File: src/rtl/pipe_pkg.sv
// Shared definitions for the EX/MEM pipeline stage: default field widths,
// the EX->MEM bundle layout and the skid-buffer occupancy encoding.
package pipe_pkg;

  localparam int DATA_W     = 32;
  localparam int WB_W       = 2;
  localparam int M_W        = 3;
  localparam int STATUS_W   = 8;
  localparam int REG_ADDR_W = 5;

  // Field order here is the bit order used for the flattened payload.
  typedef struct packed {
    logic [WB_W-1:0]       wb;
    logic [M_W-1:0]        m;
    logic [STATUS_W-1:0]   alu_status;
    logic [DATA_W-1:0]     alu_result;
    logic [DATA_W-1:0]     write_data;
    logic [REG_ADDR_W-1:0] rd_addr;
  } ex_mem_bundle_t;

  // Occupancy encoded as {main_valid, skid_valid}; 2'b01 never occurs.
  typedef enum logic [1:0] {
    SKID_EMPTY = 2'b00,
    SKID_ONE   = 2'b10,
    SKID_FULL  = 2'b11
  } skid_state_t;

endpackage

File: src/rtl/pipe_skid_buf.sv
// Generic 2-entry skid buffer (main + skid register) with flush.
// in_ready comes straight from a flop, so there is no combinational path
// from out_ready back to the producer. Masked payload bits are cleared in
// the main register when it empties (BUBBLE_CLR_MASK) or on flush
// (FLUSH_CLR_MASK); all other payload bits hold.
module pipe_skid_buf
  import pipe_pkg::*;
#(
  parameter int               PAY_W           = 8,
  parameter logic [PAY_W-1:0] BUBBLE_CLR_MASK = '0,
  parameter logic [PAY_W-1:0] FLUSH_CLR_MASK  = '0
) (
  input  logic             clk,
  input  logic             rst,
  input  logic             flush,
  input  logic             in_valid,
  output logic             in_ready,
  input  logic [PAY_W-1:0] in_data,
  output logic             out_valid,
  input  logic             out_ready,
  output logic [PAY_W-1:0] out_data
);

  skid_state_t      state_reg;
  logic [PAY_W-1:0] main_reg;
  logic [PAY_W-1:0] skid_reg;
  logic             accept;
  logic             drain;

  assign in_ready  = ~state_reg[0];
  assign out_valid = state_reg[1];
  assign out_data  = main_reg;
  assign accept    = in_valid & ~state_reg[0];
  assign drain     = state_reg[1] & out_ready;

  // Occupancy FSM and storage; reset beats flush, flush beats accept/drain.
  always_ff @(posedge clk) begin
    if (rst) begin
      state_reg <= SKID_EMPTY;
      main_reg  <= '0;
      skid_reg  <= '0;
    end else if (flush) begin
      state_reg <= SKID_EMPTY;
      main_reg  <= main_reg & ~FLUSH_CLR_MASK;
    end else begin
      case (state_reg)
        SKID_EMPTY: begin
          if (accept) begin
            main_reg  <= in_data;
            state_reg <= SKID_ONE;
          end
        end
        SKID_ONE: begin
          if (accept && drain) begin
            main_reg <= in_data;
          end else if (drain) begin
            main_reg  <= main_reg & ~BUBBLE_CLR_MASK;
            state_reg <= SKID_EMPTY;
          end else if (accept) begin
            skid_reg  <= in_data;
            state_reg <= SKID_FULL;
          end
        end
        SKID_FULL: begin
          if (drain) begin
            main_reg  <= skid_reg;
            state_reg <= SKID_ONE;
          end
        end
        default: state_reg <= SKID_EMPTY;
      endcase
    end
  end

endmodule

File: src/rtl/ex_mem_skid_stage.sv
// EX/MEM pipeline stage built on a 2-entry skid buffer.
// WB/M control fields read 0 whenever the stage holds no bundle; a flush
// additionally clears ALU status and destination register while the ALU
// result and store data hold. Reset clears everything.
// Optional macro EX_MEM_PERF_CNT_EN adds stall_cnt / flush_cnt outputs.
module ex_mem_skid_stage
  import pipe_pkg::*;
#(
  parameter int DATA_W     = pipe_pkg::DATA_W,
  parameter int WB_W       = pipe_pkg::WB_W,
  parameter int M_W        = pipe_pkg::M_W,
  parameter int STATUS_W   = pipe_pkg::STATUS_W,
  parameter int REG_ADDR_W = pipe_pkg::REG_ADDR_W
) (
  input  logic                  clk,
  input  logic                  rst,
  input  logic                  in_valid,
  output logic                  in_ready,
  input  logic [WB_W-1:0]       in_wb,
  input  logic [M_W-1:0]        in_m,
  input  logic [STATUS_W-1:0]   in_alu_status,
  input  logic [DATA_W-1:0]     in_alu_result,
  input  logic [DATA_W-1:0]     in_write_data,
  input  logic [REG_ADDR_W-1:0] in_rd_addr,
  input  logic                  flush,
  output logic                  out_valid,
  input  logic                  out_ready,
  output logic [WB_W-1:0]       out_wb,
  output logic [M_W-1:0]        out_m,
  output logic [STATUS_W-1:0]   out_alu_status,
  output logic [DATA_W-1:0]     out_alu_result,
  output logic [DATA_W-1:0]     out_write_data,
`ifdef EX_MEM_PERF_CNT_EN
  output logic [REG_ADDR_W-1:0] out_rd_addr,
  output logic [31:0]           stall_cnt,
  output logic [31:0]           flush_cnt
`else
  output logic [REG_ADDR_W-1:0] out_rd_addr
`endif
);

  localparam int PAY_W = WB_W + M_W + STATUS_W + 2 * DATA_W + REG_ADDR_W;

  // Payload layout {wb, m, alu_status, alu_result, write_data, rd_addr}.
  localparam logic [PAY_W-1:0] BUBBLE_MASK =
    {{(WB_W + M_W){1'b1}}, {(STATUS_W + 2 * DATA_W + REG_ADDR_W){1'b0}}};
  localparam logic [PAY_W-1:0] FLUSH_MASK =
    {{(WB_W + M_W + STATUS_W){1'b1}}, {(2 * DATA_W){1'b0}}, {REG_ADDR_W{1'b1}}};

  logic [PAY_W-1:0] in_payload;
  logic [PAY_W-1:0] out_payload;

  assign in_payload = {in_wb, in_m, in_alu_status, in_alu_result,
                       in_write_data, in_rd_addr};
  assign {out_wb, out_m, out_alu_status, out_alu_result,
          out_write_data, out_rd_addr} = out_payload;

  pipe_skid_buf #(
    .PAY_W          (PAY_W),
    .BUBBLE_CLR_MASK(BUBBLE_MASK),
    .FLUSH_CLR_MASK (FLUSH_MASK)
  ) u_skid (
    .clk      (clk),
    .rst      (rst),
    .flush    (flush),
    .in_valid (in_valid),
    .in_ready (in_ready),
    .in_data  (in_payload),
    .out_valid(out_valid),
    .out_ready(out_ready),
    .out_data (out_payload)
  );

`ifdef EX_MEM_PERF_CNT_EN
  // Count MEM-side stall cycles and flushes that discard a live bundle.
  always_ff @(posedge clk) begin
    if (rst) begin
      stall_cnt <= '0;
      flush_cnt <= '0;
    end else begin
      if (out_valid && !out_ready) stall_cnt <= stall_cnt + 32'd1;
      if (flush && out_valid)      flush_cnt <= flush_cnt + 32'd1;
    end
  end
`endif

endmodule

File: config.mk
export PLATFORM = ihp-sg13g2
export DESIGN_NAME = ex_mem_skid_stage
export DESIGN_NICKNAME = d
export VERILOG_FILES = /design/src/rtl/pipe_pkg.sv /design/src/rtl/pipe_skid_buf.sv /design/src/rtl/ex_mem_skid_stage.sv
export SDC_FILE = /design/constraint.sdc
export NUM_CORES = 1
export LEC_CHECK = 0
export BUFFER_PORTS_ARGS = -buffer_cell sg13g2_buf_2
export CORE_ASPECT_RATIO = 1.2
export CORE_UTILIZATION = 56
export DETAILED_ROUTE_END_ITERATION = 6
export GPL_TIMING_DRIVEN = 0
export HOLD_SLACK_MARGIN = 0.03
export PLACE_DENSITY_LB_ADDON = 0.1
export SETUP_SLACK_MARGIN = 0.3
export SLEW_MARGIN = 20
export SYNTH_ARGS = -nofsm -noshare
export SYNTH_HDL_FRONTEND = slang
export SYNTH_SLANG_ARGS = --single-unit
File: constraint.sdc
create_clock -name clk -period 1.5 [get_ports clk]
set_input_delay 0.375 -clock clk [delete_from_list [all_inputs] [get_ports clk]]
set_output_delay 0.375 -clock clk [all_outputs]
set_load 0.005 [all_outputs]
Yosys cells after proc, flatten, opt, wreduce, memory -nomap -nowiden
Index checks and enable logic that the tools add are counted.
- equality and inequality tests: 8
- mux-type cells: 11
- bitwise gates (word level): 6
- reduce and logical (&&, ||, !) cells: 9
- operators with widths (operator ; number):
    82-bit 2-to-1 mux ; 4
    82-bit one-hot mux with 3 select lines ; 1
    4-bit AND reduction ; 3
    2-bit 2-to-1 mux ; 5
    5-bit AND reduction ; 2
    2-bit by 1-bit != test with 1-bit output (second input constant) ; 3
    3-bit by 1-bit != test with 1-bit output (second input constant) ; 2
    2-bit one-hot mux with 3 select lines ; 1
    2-bit equality test (second input constant) ; 2
    1-bit NOT ; 4
    3-bit nonzero test ; 1
    1-bit bitwise AND ; 2
    2-bit zero test ; 1
    2-bit != test (second input constant) ; 1
    2-bit OR reduction ; 1
    1-bit logical AND ; 1
- flip-flop bits (word level): 166
- input bits: 87
- logic and storage cells: 39

Longest topological paths before layout
Gate-level depths: netlist (run 1).
- depth in word-level cells: 6
- depth in mapped cells: 8
- mapped depth without buffers: 4

Worst setup path after synthesis (run 1)
No wires, ideal clock.
- path kind: input -> register
- from: input port in_valid
- to: register u_skid.main_reg[58], in the netlist u_skid.out_data[58]
- library setup time: 131 ps
- arrival time: 1063 ps
- data required time: 1369 ps
- slack: 306 ps
- stages on the path: 7
- cell sequence: buf_16 mux2_2 nand3_1 buf_16 buf_8 a221oi_1 nor3_2
- cells in the longest elaborated chain, start to end: 4
- elaborated cells between the ends (all ways): 7
- those cells by class: eq/ne (2); mux (2); bitwise (1); reduce/logical (2)
- ends and longest elaborated chain (what ; RTL line ; text):
    start: declaration ; ex_mem_skid_stage.sv:17 ; input logic in_valid,
    1-bit bitwise AND * ; pipe_skid_buf.sv:33 ; assign accept = in_valid & ~state_reg[0];
    1-bit logical AND ; pipe_skid_buf.sv:54 ; if (accept && drain) begin
    2-bit by 1-bit != test with 1-bit output (no line) or 82-bit 2-to-1 mux (tied branches) ; n/a ;
    5-bit AND reduction (no line) or 82-bit one-hot mux with 3 select lines (tied branches) ; n/a ;
    end signal: assignment ; pipe_skid_buf.sv:44 ; main_reg <= main_reg & ~FLUSH_CLR_MASK;
    end signal: assignment ; pipe_skid_buf.sv:55 ; main_reg <= in_data;
    end signal: assignment ; pipe_skid_buf.sv:57 ; main_reg <= main_reg & ~BUBBLE_CLR_MASK;
    end: declaration ; pipe_skid_buf.sv:25 ; logic [PAY_W-1:0] main_reg;
Every way passes the cells marked *; elsewhere a longest branch is shown, timed or not.
A chain may end at the register's enable or synchronous reset.

Final worst setup path (run 1)
- from: register u_skid.state_reg[1]
- to: register u_skid.main_reg[9], in the netlist u_skid.out_data[9]
- cells in the longest elaborated chain, start to end: 4
- elaborated cells between the ends (all ways): 12
- those cells by class: eq/ne (5); mux (2); bitwise (1); reduce/logical (4)
- ends and longest elaborated chain (what ; RTL line ; text):
    start: declaration ; pipe_skid_buf.sv:24 ; skid_state_t state_reg;
    start signal: assignment ; pipe_skid_buf.sv:39 ; state_reg <= SKID_EMPTY;
    start signal: assignment ; pipe_skid_buf.sv:43 ; state_reg <= SKID_EMPTY;
    start signal: assignment ; pipe_skid_buf.sv:50 ; state_reg <= SKID_ONE;
    1-bit bitwise AND ; pipe_skid_buf.sv:34 ; assign drain = state_reg[1] & out_ready;
    1-bit logical AND ; pipe_skid_buf.sv:54 ;
    2-bit by 1-bit != test with 1-bit output (no line) or 82-bit 2-to-1 mux (tied branches) ; n/a ;
    5-bit AND reduction (no line) or 82-bit one-hot mux with 3 select lines (tied branches) ; n/a ;
Several ways; a longest one is shown, not always the timed one.

==> results.toml, run 1 <==
[floorplan]
die-area_mm2 = 0.0394
row_count = 46
num_tap_cells = 0
io_pins = 171
die_x_um = 184
die_h_um = 214
start_util = 0.577
coreArea_mm2 = 0.0259

[sta]
tightest_slew_ns = 0.324
maxSlewHeadroom = 0.871
post-route-min-period_ns = 1.33
drv_fanout = 1
drv_slew = 0
layout_setup_ws_ns = 0.173
fin_crit_sh = 0.885
finalHoldViolCount = 0
clock.fmax_mhz = 754
setup_viol = 0
clock_skew_ns = 0.0103
rsz0062_at_grt = "yes"

[placed_design]
dp_cells = 1178
place_congestion = 0.524
port_buffers = 168
dpl_worst_slack_ns = -0.706
place_hpwl_um = 24300

[worst_setup_path]
worstRegToRegCells = 9
start_kind = "flip-flop"
critPathMaxFanout = 8
worstPathRequired_ns = 1.74
r2r_slack_ns = 0.17
arrival_ns = 1.57
crit_family = "buffers and inverters"
r2r_end = "u_skid.out_data[9]$_SDFFE_PP0P_"
worstSetupPathType = "flip-flop to flip-flop"
r2r_start = "u_skid.state_reg[1]$_SDFFE_PP0P_"
crit_buf_inv = 6
critical_path.max_stage_delay_ns = 0.23
slowest_stage = "a221oi_1"
path_cells = "buf_8, buf_1, o21ai_1, buf_8, buf_16, buf_16, buf_4, a221oi_1, nor3_2"
endpoint_kind = "flip-flop"

[power_and_ir_drop]
p_seq_frac = 0.528
power_density_mw_per_mm2 = 536
clockPowerShare = 0.394
leakage_nw = 479
netSwitchingFraction = 0.169
vdd_drop_max_uv = 16400
p_comb_frac = 0.078
p_int_mw = 9.80
p_switching_mw = 2.00

[synth]
postSynthCellCount = 776
synth_top_area_frac = 0.544
synth_area_leaders = "dfrbpq_1 (54%), nand2_1 (8.1%), nor3_2 (6.7%)"
yosys_warnings = 1
synth_cell_types = 25
netlist.top_cell.by_area = "dfrbpq_1"
syn_avg_cell_area_um2 = 19.2
syn-cell-area_mm2 = 0.0149
ys_seq_elements = 166
ys_seq_area_frac = 0.544

[global_routing]
antenna_found_initial = 0
grt_pass1_vias = 7330
grt_max_degree = 17
track_usage = 0.113
overflow = 0
grt_pass1_wl_um = 51100

[routing]
avgViaCountPerCell = 5.85
drcViolationCount = 0
drt_iter0_drc = 476
via_count = 7434
wire_per_inst_um = 29.5
ant_nets = 0
first_pass_iters = 4
wirelength_um = 37500

[cells_and_area]
layout_common_cells = "buf_2 (177), tiehi (166), dfrbpq_1 (164), nor2_1 (105), nand2_1 (96)"
syn_to_final_growth_pct = 47.5
num_antenna_cells = 0
ff_latch_area_mm2 = 0.00814
layout_commonest_cell = "buf_2"
drive_gt1_frac = 0.430
multi_input_area_mm2 = 0.00585
fill_cells = 799
finalNetCount = 1354
stdcell_count = 1271

[clocking]
ctsHoldBuffers = 0
cts_root_buf = "buf_8"
h-tree-depth = 5
cts_tree = "done"
clockBufferDepth = 3
path_clk_slew_ns = 0.03
insertion_delay_ns = 0.37
cts.sinks = 166
cts_buffers = 49

[hold_path]
holdPathEnd = "u_skid.skid_reg[17]$_SDFFE_PP0P_"
hp-start = "in_write_data[12]"
hp-class = "input port to flip-flop"
hold_depth = 3

[flow_run]
maxCapViolCount = 0

[run_status]
outcome = "finished with violations"
violations = "fanout limit"
==> how the worst max path moves through the flow <==
stage | from | endpoint | slack, ns | cells after the start
floorplan | in_valid | u_skid.out_data[58]$_SDFFE_PP0P_ | 0.31 | 7
global placement | out_ready | u_skid.out_data[56]$_SDFFE_PP0P_ | 0.15 | 8
detailed placement | in_valid | u_skid.out_data[36]$_SDFFE_PP0P_ | -0.71 | 10
CTS | u_skid.state_reg[1]$_SDFFE_PP0P_ | u_skid.out_data[65]$_SDFFE_PP0P_ | 0.26 | 9
global route | u_skid.state_reg[1]$_SDFFE_PP0P_ | u_skid.out_data[9]$_SDFFE_PP0P_ | 0.15 | 9
finish | u_skid.state_reg[1]$_SDFFE_PP0P_ | u_skid.out_data[9]$_SDFFE_PP0P_ | 0.17 | 9
==> repair_timing <==
action | CTS | global route
pin swaps | 55 | 88
setup endpoints to repair | 152 | 139
setup buffers | 15 | 23
gates resized for setup | 111 | 193
==> through the flow <==
stage          hold slack, ns  instance area, µm²  utilization  total power, mW  setup TNS [ns]
2_1_floorplan           0.274               16100            -             6.67               0
3_3_place_gp            0.284               17700        0.682             6.96               0
3_5_place_dp            0.288               18200        0.702             7.01          -69.95
4_1_cts                 0.159               20500        0.793             11.7               0
5_1_grt                 0.154               22000        0.852             12.1               0
6_report                0.179               22000        0.852             11.8               0
==> worst min-delay path, delay by kind of cell <==
family / cells / cell delay, ns
simple gates: 1 / 0.04
compound gates: 1 / 0.04
buf+inv: 1 / 0.06
==> kinds of logic after synthesis <==
family | Yosys count | share of synthesized area
multiplexers | 1 | 0.00134
other | 1 | 0.000486
buffers and inverters | 78 | 0.109
flip-flops | 166 | 0.544
AO/OA/AOI/OAI | 157 | 0.119
AND/OR/NAND/NOR | 373 | 0.226
==> area by class of cell <==
cell class / count / area share
clock inverters: 6 / 0.00148
plain buffers: 74 / 0.0865
repair buffers: 275 / 0.153
inverters: 4 / 0.000988
clock buffers: 49 / 0.0683
multi-input cells: 531 / 0.265
flip-flops and latches: 166 / 0.369
tie cells: 166 / 0.0547
==> routing by layer <==
metal	wire, µm	vias to the layer above	GRT usage
Metal3	14400	290	0.163
Metal1	-	3665	-
Metal4	1960	0	0.00296
Metal5	0	-	0
Metal2	21100	3479	0.303
==> power groups by stage <==
stage / Sequential [mW] / Combinational [mW] / Clock [mW]
after floorplan: 6.27 / 0.403 / 0
after global placement: 6.27 / 0.686 / 0
after detailed placement: 6.28 / 0.731 / 0
after CTS: 6.23 / 0.814 / 4.67
after global routing: 6.24 / 0.987 / 4.88
final: 6.23 / 0.917 / 4.65
==> cell usage after synthesis (all sizes together) <==
cell         number
or3               1
a221oi           64
dfrbpq          166
or2               2
nand3             2
o21ai             4
nand2b            3
tiehi             1
inv               4
mux2              1
nor2            113
nand2           166
buf              73
nor3             65
and3              1
dlygate4sd2       1
nor4             18
and2              2
a21oi            89
(Power assumes the default switching activity.)
==> run 2: changes to the inputs <==
Settings changed: CELL_PAD_IN_SITES_DETAIL_PLACEMENT set to 0, CELL_PAD_IN_SITES_GLOBAL_PLACEMENT set to 2, CORE_UTILIZATION 56 to 38.
==> results.toml, run 2 (synthesized netlist as in run 1, its figures left out) <==
[sta]
tightest_slew_ns = 0.317
maxSlewHeadroom = 0.873
fin_crit_sh = 0.825
finalHoldViolCount = 0
rsz0062_at_grt = "yes"
post-route-min-period_ns = 1.24
setup_viol = 0
drv_slew = 0
clock.fmax_mhz = 808
drv_fanout = 1
finalSetupTns_ns = 0
clock_skew_ns = 0.00824

[power_and_ir_drop]
vdd_drop_max_uv = 8600
p_switching_mw = 2.01
fin_total_pwr_mw = 11.8
clockPowerShare = 0.396
p_seq_frac = 0.526
power_density_mw_per_mm2 = 536
p_comb_frac = 0.077
leakage_nw = 1230
p_int_mw = 9.82
netSwitchingFraction = 0.170

[clocking]
h-tree-depth = 5
cts_root_buf = "buf_8"
cts.sinks = 166
insertion_delay_ns = 0.37
cts_tree = "done"
path_clk_slew_ns = 0.03
clockBufferDepth = 3
cts_buffers = 49

[floorplan]
die_h_um = 252
die_x_um = 216
coreArea_mm2 = 0.0389
io_pins = 171
num_tap_cells = 0
start_util = 0.384
die-area_mm2 = 0.0545
row_count = 57

[routing]
drt_iter0_drc = 214
wl_metal4_um = 332
via_count = 6842
wirelength_um = 35200
metal2_length_um = 19300
ant_nets = 0
first_pass_iters = 4
avgViaCountPerCell = 5.40
wl_metal3_um = 15500
drcViolationCount = 0
wire_per_inst_um = 27.8

[worst_setup_path]
worstPathRequired_ns = 1.74
crit_top_cell = "buf_16"
endpoint_kind = "flip-flop"
r2r_slack_ns = 0.26
r2r_end = "u_skid.out_data[42]$_SDFFE_PP0P_"
crit_start = "u_skid.state_reg[1]$_SDFFE_PP0P_"
critPathMaxFanout = 8
arrival_ns = 1.48
path_cells = "buf_8, mux2_2, nand3_1, buf_16, buf_16, buf_16, buf_16, a221oi_1, nor3_2"
critical_path.max_stage_delay_ns = 0.19
crit_path_end = "u_skid.out_data[42]$_SDFFE_PP0P_"
slowest_stage = "dfrbpq_2"
r2r_start = "u_skid.state_reg[1]$_SDFFE_PP0P_"
worstRegToRegCells = 9
start_kind = "flip-flop"
worstSetupPathType = "flip-flop to flip-flop"

[placed_design]
port_buffers = 168
place_hpwl_um = 25800
place_congestion = 0.509

[global_routing]
antenna_found_initial = 0
grt_pass1_wl_um = 51700
grt_max_degree = 17
grt_pass1_vias = 7291
track_usage = 0.0832
overflow = 0

[cells_and_area]
multi_input_area_mm2 = 0.00582
fin_util = 0.568
fill_cells = 2116
ff_latch_area_mm2 = 0.00814
num_antenna_cells = 0
drive_gt1_frac = 0.432
finalNetCount = 1349
syn_to_final_growth_pct = 47.8
layout_common_cells = "buf_2 (185), tiehi (166), dfrbpq_1 (164), nor2_1 (106), nand2_1 (102)"
layout_commonest_cell = "buf_2"

[hold_path]
hold_depth = 3
hp-class = "input port to flip-flop"

[run_status]
outcome = "finished with violations"
violations = "fanout limit"

[flow_run]
maxCapViolCount = 0
[run 2: cell types whose count changed in the layout (fill, tap and decap cells not counted), sizes merged]
cell,delta
buf,-5
[run 2: metal layers]
metal | vias to the layer above | global-route usage | share of wire
Metal5 | - | 0 | 0
Metal1 | 3664 | - | -
Metal2 | 3119 | 0.202 | 0.55
Metal3 | 59 | 0.136 | 0.44
Metal4 | 0 | 0 | 0.0094
[run 2: area by class of cell]
type                            instances  area share
Buffer                                 74      0.0889
Multi-Input combinational cell        531       0.264
Tie cell                              166      0.0546
Clock inverter                          6     0.00148
Clock buffer                           49      0.0682
Sequential cell                       166       0.369
Inverter                                4    0.000987
Timing Repair Buffer                  270       0.153
[run 2: worst min-delay path by stage]
| stage | startpoint | endpoint | slack [ns] |
|---|---|---|---|
| 3_3_place_gp | u_skid.skid_reg[14]$_SDFFE_PP0P_ | u_skid.skid_reg[14]$_SDFFE_PP0P_ | 0.29 |
| 2_1_floorplan | u_skid.skid_reg[25]$_SDFFE_PP0P_ | u_skid.skid_reg[25]$_SDFFE_PP0P_ | 0.27 |
| 4_1_cts | in_write_data[31] | u_skid.skid_reg[36]$_SDFFE_PP0P_ | 0.15 |
| 5_1_grt | in_write_data[8] | u_skid.skid_reg[13]$_SDFFE_PP0P_ | 0.12 |
| 3_5_place_dp | u_skid.skid_reg[28]$_SDFFE_PP0P_ | u_skid.skid_reg[28]$_SDFFE_PP0P_ | 0.29 |
| 6_report | in_write_data[29] | u_skid.skid_reg[34]$_SDFFE_PP0P_ | 0.17 |
[run 2: timing repair]
action                     4_1_cts  5_1_grt
setup buffers                   17       16
pin swaps                       57       88
hold buffers                     0        0
setup endpoints to repair      153      138
resized for setup              119      186
[run 2: worst max-delay path, delay by kind of cell, from the launching register on]
kind                   cells  cell delay (ns)
DFF                        1             0.19
and+or+nand+nor            2             0.23
AOI/OAI and AO/OA          1             0.13
buffers and inverters      5             0.45
muxes                      1             0.11
[run 2: power groups by stage]
| stage | sequential (mW) | combinational, mW | clock, mW |
|---|---|---|---|
| global route | 6.24 | 1.00 | 4.97 |
| global placement | 6.28 | 0.712 | 0 |
| finish | 6.23 | 0.916 | 4.69 |
| detailed placement | 6.28 | 0.747 | 0 |
| floorplan | 6.27 | 0.403 | 0 |
| CTS | 6.23 | 0.844 | 4.76 |
[run 2: through the flow]
stage | cells | worst slack [ns] | instance area, µm² | hold WS (ns)
after global placement | 1109 | 0.126 | 17700 | 0.287
after global routing | 1266 | 0.159 | 22100 | 0.116
after CTS | 1250 | 0.248 | 20700 | 0.150
final | 1266 | 0.263 | 22100 | 0.174
after detailed placement | 1178 | -0.795 | 18200 | 0.289
after floorplan | 941 | 0.306 | 16100 | 0.274
==> run 3: changes to the inputs <==
Clock period 1.5 ns to 1.2 ns, I/O delays scaled along.
==> results.toml, run 3 (synthesized netlist as in run 1, its figures left out) <==
[run_status]
violations = "fanout limit, setup timing"
outcome = "finished with violations"

[global_routing]
antenna_found_initial = 0
track_usage = 0.0888
grt_pass1_vias = 7952
grt_pass1_wl_um = 55500
grt_max_degree = 17
overflow = 0

[sta]
layout_setup_ws_ns = -0.0754
rsz0062_at_grt = "yes"
finalSetupTns_ns = -0.798
finalHoldViolCount = 0
maxSlewHeadroom = 0.883
finalHoldWorstSlack_ns = 0.102
tightest_slew_ns = 0.294
fin_crit_sh = 1.06
clock.fmax_mhz = 784
setup_viol = 45
post-route-min-period_ns = 1.28
drv_fanout = 1
clock_skew_ns = 0.00935
drv_slew = 0

[routing]
first_pass_iters = 4
avgViaCountPerCell = 5.20
wirelength_um = 37000
wire_per_inst_um = 26.9
wl_metal3_um = 16400
drt_iter0_drc = 244
via_count = 7174
drcViolationCount = 0
metal2_length_um = 20300
wl_metal4_um = 321
ant_nets = 0

[clocking]
cts.sinks = 166
path_clk_slew_ns = 0.03
insertion_delay_ns = 0.37
ctsHoldBuffers = 0
cts_tree = "done"
h-tree-depth = 5
cts_root_buf = "buf_8"
cts_buffers = 49
clockBufferDepth = 3

[placed_design]
port_buffers = 168
place_hpwl_um = 26500
dp_cells = 1178
place_congestion = 0.503

[flow_run]
maxCapViolCount = 0

[floorplan]
start_util = 0.384
coreArea_mm2 = 0.0389
row_count = 57
die_x_um = 216
num_tap_cells = 0
die_h_um = 252
die-area_mm2 = 0.0545
io_pins = 171

[worst_setup_path]
crit_top_cell = "buf_16"
arrival_ns = 1.52
path_cells = "buf_8, nand2b_2, buf_8, nand3_1, buf_16, buf_16, buf_16, buf_2, buf_1, a221oi_1, nor3_2"
start_kind = "flip-flop"
crit_family = "buffers and inverters"
worstSetupPathType = "flip-flop to flip-flop"
critPathMaxFanout = 8
endpoint_kind = "flip-flop"
worstPathRequired_ns = 1.44
r2r_slack_ns = -0.08
slowest_stage = "dfrbpq_2"
crit_buf_inv = 7
critical_path.max_stage_delay_ns = 0.19

[cells_and_area]
drive_gt1_frac = 0.528
fin_util = 0.637
layout_common_cells = "buf_2 (176), tiehi (166), nand2_2 (153), buf_1 (144), dfrbpq_1 (138)"
multi_input_area_mm2 = 0.00642
finalNetCount = 1461
syn_to_final_growth_pct = 65.9
stdcell_count = 1379
fill_cells = 1952
ff_latch_area_mm2 = 0.00818
num_antenna_cells = 0
layout_commonest_cell = "buf_2"

[hold_path]
hp-class = "input port to flip-flop"

[power_and_ir_drop]
vdd_drop_max_uv = 24400
power_density_mw_per_mm2 = 605
leakage_nw = 1110
-- run 3: cell count changes in the layout (fill, tap and decap cells not counted), moves of 26 or more --
cell	change
nand2_1	-89
nand2_2	+89
buf_1	+94
buf_16	+29
dfrbpq_1	-26
dfrbpq_2	+26
-- run 3: what timing repair did --
item                       in CTS  in global routing
setup endpoints to repair     248                248
gates resized for setup       331                124
pin swaps                     129                116
setup buffers                 104                 41
-- run 3: path summary, 6_finish.rpt --
check | start | end | depth (start not counted)
min | in_alu_status[5] | u_skid.skid_reg[74]$_SDFFE_PP0P_ | 3
min reg2reg | u_skid.skid_reg[10]$_SDFFE_PP0P_ | u_skid.skid_reg[10]$_SDFFE_PP0P_ | 2
max reg2reg | u_skid.state_reg[1]$_SDFFE_PP0P_ | u_skid.out_data[39]$_SDFFE_PP0P_ | 11
max | u_skid.state_reg[1]$_SDFFE_PP0P_ | u_skid.out_data[39]$_SDFFE_PP0P_ | 11
-- run 3: tightest hold or removal path, cell delays in order --
cell	delay (ns)
buf_2	0.07
nand2_2	0.03
a21oi_1	0.05
-- run 3: per-stage QoR --
step	instance area, µm²	total power [mW]	setup slack, ns
final	24800	15.0	-0.0754
after floorplan	16700	8.37	0.0996
after global routing	24800	15.5	-0.151
after detailed placement	18800	8.81	-1.02
after global placement	18300	8.76	-0.112
after CTS	23700	15.0	-0.0342
-- run 3: power by group --
part	switching, mW	internal [mW]	total (mW)
clock network	1.88	3.98	5.86
logic	0.619	0.708	1.33
registers	0.0608	7.74	7.80
total	2.56	12.4	15.0
-- run 3: routing by layer --
layer	GRT usage	vias to the layer above	share of wire
Metal5	0	-	0
Metal4	0	0	0.0087
Metal3	0.147	65	0.44
Metal2	0.213	3214	0.55
Metal1	-	3895	-
-- run 3: cell type report --
type                            count  area share
Buffer                             74      0.0896
Timing Repair Buffer              382       0.209
Clock buffer                       50      0.0610
Inverter                            4     0.00110
Multi-Input combinational cell    531       0.259
Tie cell                          166      0.0486
Clock inverter                      6     0.00132
Sequential cell                   166       0.330
